==> src/rtl/cla_adder_pipe_if.sv <==
// Streaming operand/result bundle for cla_adder_pipe.
// master drives operands and consumes results; slave is the adder.
interface cla_adder_pipe_if #(
  parameter int unsigned WIDTH = 16
);
  logic             in_valid;
  logic             in_ready;
  logic [WIDTH-1:0] a;
  logic [WIDTH-1:0] b;
  logic             c_in;
  logic             sub;
  logic             out_valid;
  logic             out_ready;
  logic [WIDTH-1:0] sum;
  logic             c_out;
  logic             overflow;

  modport master (
    output in_valid, a, b, c_in, sub, out_ready,
    input  in_ready, out_valid, sum, c_out, overflow
  );

  modport slave (
    input  in_valid, a, b, c_in, sub, out_ready,
    output in_ready, out_valid, sum, c_out, overflow
  );
endinterface

==> src/rtl/cla_adder_pipe.sv <==
// Pipelined carry-look-ahead adder/subtractor: one 4-bit CLA group per stage,
// inter-group carry registered, valid/ready with a single global advance enable.
module cla_adder_pipe #(
  parameter int unsigned WIDTH      = 16,
  parameter bit          SIGNED_OVF = 1'b1
) (
  input  logic            clk,
  input  logic            rst_n,
  cla_adder_pipe_if.slave s_if
);
  localparam int unsigned NG = WIDTH / 4;

  if (((WIDTH % 4) != 0) || (WIDTH < 4)) begin : g_width_check
    $error("cla_adder_pipe: WIDTH=%0d must be a non-zero multiple of 4", WIDTH);
  end

  // Returns {carry out of bit 3, carry into bit 3, sum[3:0]}.
  function automatic logic [5:0] cla4(input logic [3:0] ga, input logic [3:0] gb,
                                      input logic ci);
    logic [3:0] g;
    logic [3:0] p;
    logic [4:0] c;
    g    = ga & gb;
    p    = ga ^ gb;
    c[0] = ci;
    c[1] = g[0] | (p[0] & c[0]);
    c[2] = g[1] | (p[1] & g[0]) | (p[1] & p[0] & c[0]);
    c[3] = g[2] | (p[2] & g[1]) | (p[2] & p[1] & g[0]) | (p[2] & p[1] & p[0] & c[0]);
    c[4] = g[3] | (p[3] & g[2]) | (p[3] & p[2] & g[1]) | (p[3] & p[2] & p[1] & g[0])
         | ((&p) & c[0]);
    return {c[4], c[3], p ^ c[3:0]};
  endfunction

  logic             w_adv;
  logic [WIDTH-1:0] w_a_eff;
  logic [WIDTH-1:0] w_b_eff;
  logic             w_ci_eff;
  logic             w_ov;

  logic [WIDTH-1:0] r_a [NG];
  logic [WIDTH-1:0] r_b [NG];
  logic [WIDTH-1:0] r_s [NG];
  logic [NG-1:0]    r_v;
  logic [NG-1:0]    r_c;
  logic             r_ov;

  logic [WIDTH-1:0] w_sa    [NG];
  logic [WIDTH-1:0] w_sb    [NG];
  logic [WIDTH-1:0] w_ss    [NG];
  logic [WIDTH-1:0] w_snext [NG];
  logic [5:0]       w_grp   [NG];
  logic [NG-1:0]    w_sci;
  logic [NG-1:0]    w_sv;

  assign w_adv         = !r_v[NG-1] || s_if.out_ready;
  assign s_if.in_ready = w_adv;

  // Subtract folds into the operands once; idle beats are forced to zero so
  // undefined inputs never enter the datapath.
  assign w_a_eff  = s_if.in_valid ? s_if.a : '0;
  assign w_b_eff  = s_if.in_valid ? (s_if.sub ? ~s_if.b : s_if.b) : '0;
  assign w_ci_eff = s_if.in_valid & (s_if.sub ? ~s_if.c_in : s_if.c_in);

  always_comb begin
    w_sa[0]  = w_a_eff;
    w_sb[0]  = w_b_eff;
    w_ss[0]  = '0;
    w_sci[0] = w_ci_eff;
    w_sv[0]  = s_if.in_valid;
    for (int unsigned k = 1; k < NG; k++) begin
      w_sa[k]  = r_a[k-1];
      w_sb[k]  = r_b[k-1];
      w_ss[k]  = r_s[k-1];
      w_sci[k] = r_c[k-1];
      w_sv[k]  = r_v[k-1];
    end
  end

  always_comb begin
    for (int unsigned k = 0; k < NG; k++) begin
      w_grp[k]            = cla4(w_sa[k][4*k +: 4], w_sb[k][4*k +: 4], w_sci[k]);
      w_snext[k]          = w_ss[k];
      w_snext[k][4*k +: 4] = w_grp[k][3:0];
    end
    w_ov = SIGNED_OVF ? (w_grp[NG-1][4] ^ w_grp[NG-1][5]) : 1'b0;
  end

  always_ff @(posedge clk or negedge rst_n) begin
    if (!rst_n) begin
      r_v  <= '0;
      r_c  <= '0;
      r_ov <= 1'b0;
      for (int unsigned k = 0; k < NG; k++) begin
        r_a[k] <= '0;
        r_b[k] <= '0;
        r_s[k] <= '0;
      end
    end else if (w_adv) begin
      r_v  <= w_sv;
      r_ov <= w_ov;
      for (int unsigned k = 0; k < NG; k++) begin
        r_a[k] <= w_sa[k];
        r_b[k] <= w_sb[k];
        r_s[k] <= w_snext[k];
        r_c[k] <= w_grp[k][5];
      end
    end
  end

  assign s_if.out_valid = r_v[NG-1];
  assign s_if.sum       = r_s[NG-1];
  assign s_if.c_out     = r_c[NG-1];
  assign s_if.overflow  = r_ov;
endmodule

==> src/flat_wrapper.sv <==
// flat-port wrapper written by rule: the top's interface ports become plain ports
module cla_adder_pipe_flat 
#(
  parameter int unsigned WIDTH      = 16,
  parameter bit          SIGNED_OVF = 1'b1
)
  (clk, rst_n, s_if_in_valid, s_if_a, s_if_b, s_if_c_in, s_if_sub, s_if_out_ready, s_if_in_ready, s_if_out_valid, s_if_sum, s_if_c_out, s_if_overflow);
  cla_adder_pipe_if #(.WIDTH(WIDTH)) s_if_i ();
  input  logic clk;
  input  logic rst_n;
  input wire logic [$bits(s_if_i.in_valid)-1:0] s_if_in_valid;
  input wire logic [$bits(s_if_i.a)-1:0] s_if_a;
  input wire logic [$bits(s_if_i.b)-1:0] s_if_b;
  input wire logic [$bits(s_if_i.c_in)-1:0] s_if_c_in;
  input wire logic [$bits(s_if_i.sub)-1:0] s_if_sub;
  input wire logic [$bits(s_if_i.out_ready)-1:0] s_if_out_ready;
  output wire logic [$bits(s_if_i.in_ready)-1:0] s_if_in_ready;
  output wire logic [$bits(s_if_i.out_valid)-1:0] s_if_out_valid;
  output wire logic [$bits(s_if_i.sum)-1:0] s_if_sum;
  output wire logic [$bits(s_if_i.c_out)-1:0] s_if_c_out;
  output wire logic [$bits(s_if_i.overflow)-1:0] s_if_overflow;
  assign s_if_i.in_valid = s_if_in_valid;
  assign s_if_i.a = s_if_a;
  assign s_if_i.b = s_if_b;
  assign s_if_i.c_in = s_if_c_in;
  assign s_if_i.sub = s_if_sub;
  assign s_if_i.out_ready = s_if_out_ready;
  assign s_if_in_ready = s_if_i.in_ready;
  assign s_if_out_valid = s_if_i.out_valid;
  assign s_if_sum = s_if_i.sum;
  assign s_if_c_out = s_if_i.c_out;
  assign s_if_overflow = s_if_i.overflow;
  cla_adder_pipe #(.WIDTH(WIDTH), .SIGNED_OVF(SIGNED_OVF)) u_core (.clk(clk), .rst_n(rst_n), .s_if(s_if_i));
endmodule
==> config.mk <==
export PLATFORM = ihp-sg13g2
export DESIGN_NAME = cla_adder_pipe_flat
export DESIGN_NICKNAME = d
export VERILOG_FILES = /design/src/rtl/cla_adder_pipe_if.sv /design/src/rtl/cla_adder_pipe.sv /design/src/flat_wrapper.sv
export SDC_FILE = /design/constraint.sdc
export NUM_CORES = 1
export LEC_CHECK = 0
export ABC_AREA = 1
export BUFFER_PORTS_ARGS = -buffer_cell sg13g2_buf_2
export CAP_MARGIN = 20
export CORE_MARGIN = 18
export CORE_UTILIZATION = 52
export CTS_CLUSTER_SIZE = 4
export DETAILED_ROUTE_END_ITERATION = 7
export PLACE_DENSITY_LB_ADDON = 0.05
export SLEW_MARGIN = 25
export SYNTH_ARGS = -nofsm -noshare
export SYNTH_HDL_FRONTEND = slang
export SYNTH_SLANG_ARGS = --single-unit
==> constraint.sdc <==
create_clock -name clk -period 1.1 [get_ports clk]
set_input_delay 0.22 -clock clk [delete_from_list [all_inputs] [get_ports clk]]
set_output_delay 0.22 -clock clk [all_outputs]
set_load 0.01 [all_outputs]
==> results.md <==
- Share of layout cells above drive strength 1: 0.220
- Slew Viols, Final: 0
- Crit path kind: reg2out
- Vias in the first global route: around 3300
- First-pass GRT wire length: ~20000 um
- FMAX: 926 MHz
- Leak pwr: slightly below 400 nW
- PD cells: roughly 1200 nW/um^2
- Largest net degree at the start of global routing: 17
- Synth top area cells: dfrbpq_1, nand2_1, o21ai_1
- Worst vdd ir: just under 20000 uV
- Syn Area/Cell: 18.0 um^2
- Synth area leader: dfrbpq_1
- Setup TNS: 0 ns
- Antenna-violating nets left: 0
- Reg clk slew, reported paths: roughly 0.04 ns
- Fillers: between 700 and 800
- GPL Wtd Cong: 0.511
- Die height: between 150 and 200 um
- DRT Wirelength: around 12000 um
- Combinational Power Share: 0.233
- Core area: about 15000 um^2
- DR WL Metal3: ~5200 um
- Pint: approximately 9.2 mW
- Final Hold Fails: 0
- CTS tree: built
- Clock share of power: 0.170
- Worst Setup SP: u_core.r_v[3]$_DFFE_PN0P_
- Minimum clock period: 1.08 ns
- Crit path to: s_if_in_ready
- CP required: 0.88 ns
- HP Class: in2reg
- Run status: complete, but fails checks
- Synth top cells by count: dfrbpq_1, nand2_1, o21ai_1
- Total power: about 12 mW
- Clock sinks: 97
- Nets@finish: between 600 and 700
- Pre-antenna DRT Iters: 4
- Sequential share of power: 0.597
- Vias/cell: approximately 5.3
- DP HPWL: around 9300 um
- Finished Cell Area: 9530 um^2
- Placed cells: around 540
- Top-count cell post-synth: dfrbpq_1
- Post-Syn Instances: approximately 450
- Total CTS buffers: 17
- P_sw: approximately 2.6 mW
- Fin Clk Skew: ~0.0066 ns
- Post-synthesis sequential area ratio: 0.591
- Failing checks: fanout limit
- Initial antenna violation count: 0
- Setup-failing EPs final: 0
- DRT iter0 DRCs: roughly 120
- Synth top area share: 0.591
- Metal4 WL: 113 um
- Maxcap violations: 0
- Die ar.: about 26000 um^2
- Total I/O pin count: just under 60
- N_taps: 0
- Period utilization: 0.982
- Net Sw Frac: 0.222
- Flop2flop setup slack: 0.06 ns
- Slew HR: 0.923
- Synth Net Count: around 480
- # DRC: 0
- Worst EP arrival: 0.86 ns
- Yosys warning count: 1
- RR Startpoint: u_core.r_b[40]$_DFFE_PN0P_
- Worst r2r path cells: 9
- Initial Util: 0.537
- Final cell count without fillers: roughly 580
- Hold Buf Count CTS: 0
- Least-Margin Pin Slew: 0.192 ns
- Global route overflow: 0
- Synth cell types: 26
- Routed via count: approximately 3000
- Dpl cell area: between 8000 and 9000 um^2
- Rows: 32
- Die Width: ~160 um
- Max FO, Critical Path: 4
- All-Layer GR Usage: 0.0673
- Clock Tree Buf Depth: 2
- Synth Cell Area: ~8000 um^2
- RSZ-0062 raised after global routing: true
- CTS H-tree lvls: 4
- Max-fanout violation count: 1
- Area Growth Syn to Fin: 18.6%
- Critical Path End Type: output port
- Port Buffer Count: 57
- Wire length per cell: 20.7 um
- WL Metal2: 6730 um
- Clock root buffer: buf_4
- Startpoint type of the worst setup path: flop
- #FFs+latches synth: 97
- Prevailing post-synth register cell: dfrbpq_1
- Clock latency on the worst-skew pair: approximately 0.34 ns
- Ant. Diodes: 0
- R2R Path End: u_core.r_c[2]$_DFFE_PN0P_
- Final Util: 0.636
## repair_timing
action	in CTS	in global routing
setup buffers	4	5
hold endpoints to repair	0	0
resized for setup	13	10
pin swaps	2	5
endpoints found under the setup margin	57	36
## metrics by stage
| stage | hold slack, ns | setup slack [ns] |
|---|---|---|
| final | 0.0456 | 0.0197 |
| after global routing | 0.0222 | -0.0446 |
| after detailed placement | 0.272 | -0.350 |
| after CTS | 0.0333 | 0.00521 |
| after global placement | 0.277 | -0.0203 |
| after floorplan | 0.263 | 0.0450 |
## worst max-delay path, cell delays in order, from the launching register on
cell	delay [ns]
dfrbpq_1	0.18
nor2b_2	0.14
inv_2	0.05
buf_8	0.08
buf_8	0.07
## final cells by class
type | count | area, um^2 | share of cell area
Timing Repair Buffer | 139 | 1290 | 0.136
Multi-Input combinational cell | 272 | 2770 | 0.291
Inverter | 42 | 232 | 0.0244
Sequential cell | 97 | 4760 | 0.499
Clock inverter | 15 | 81.6 | 0.00857
Clock buffer | 17 | 392 | 0.0411
## cells by family after synthesis
kind of cell    after synthesis  share of synthesized area
simple gates                128                      0.126
mux                          23                     0.0519
buf+inv                      77                     0.0664
xor+xnor                     40                     0.0722
compound gates               81                     0.0928
flops                        97                      0.591
## power groups by stage
| stage | registers (mW) | logic (mW) | clock network (mW) |
|---|---|---|---|
| after floorplan | 7.03 | 1.85 | 0 |
| after global placement | 7.14 | 2.58 | 0 |
| after detailed placement | 7.16 | 2.65 | 0 |
| after CTS | 7.11 | 2.75 | 2.06 |
| after global routing | 7.21 | 3.13 | 2.20 |
| final | 7.10 | 2.76 | 2.02 |
## layer usage
layer | part of all wire | GRT usage | vias up
Metal1 | - | - | 1744
Metal2 | 0.56 | 0.171 | 1321
Metal3 | 0.43 | 0.106 | 22
Metal4 | 0.0094 | 0 | 0
Metal5 | 0 | 0 | -
## sequential cells by signal (all words and copies together), names as in the netlist
name and count:
u_core.r_a 24, u_core.r_b 24, u_core.r_s 24, u_core.s_if.sum 16, u_core.r_c 4, u_core.r_v 4, u_core.s_if.overflow 1
## layout by cell type (no fill, tap or decap)
| cell type | synthesis | routed |
|---|---|---|
| and2_1 | 1 | 1 |
| dfrbpq_2 | 0 | 2 |
| xor2_1 | 19 | 19 |
| inv_2 | 1 | 2 |
| nor2b_2 | 0 | 1 |
| nand2b_1 | 2 | 2 |
| nor2_1 | 24 | 24 |
| buf_4 | 1 | 5 |
| buf_2 | 2 | 78 |
| xnor2_1 | 21 | 21 |
| o21ai_1 | 55 | 55 |
| nand3b_1 | 1 | 1 |
| a21oi_1 | 23 | 23 |
| or2_1 | 1 | 1 |
| a21o_1 | 1 | 1 |
| nor2_2 | 2 | 2 |
| nor3_2 | 1 | 1 |
| buf_1 | 31 | 50 |
| mux2_1 | 23 | 23 |
| a22oi_1 | 1 | 1 |
| a21oi_2 | 1 | 1 |
| dfrbpq_1 | 97 | 95 |
| nand2_1 | 76 | 71 |
| inv_1 | 41 | 55 |
| buf_8 | 0 | 23 |
| nand2_2 | 8 | 13 |
| nor2b_1 | 4 | 3 |
| nand3_1 | 8 | 8 |
## worst min-delay path by stage
stage	slack, ns	from	cells past startpoint	end
detailed placement	0.27	u_core.r_v[2]$_DFFE_PN0P_	1	u_core.r_v[3]$_DFFE_PN0P_
floorplan	0.26	u_core.r_v[2]$_DFFE_PN0P_	1	u_core.r_v[3]$_DFFE_PN0P_
finish	0.05	s_if_a[14]	3	u_core.r_a[62]$_DFFE_PN0P_
CTS	0.03	s_if_a[7]	3	u_core.r_a[55]$_DFFE_PN0P_
global placement	0.28	u_core.s_if.sum[0]$_DFFE_PN0P_	2	u_core.s_if.sum[0]$_DFFE_PN0P_
global route	0.02	s_if_a[11]	3	u_core.r_a[59]$_DFFE_PN0P_
Note: power is estimated with default switching activity, not from simulation.
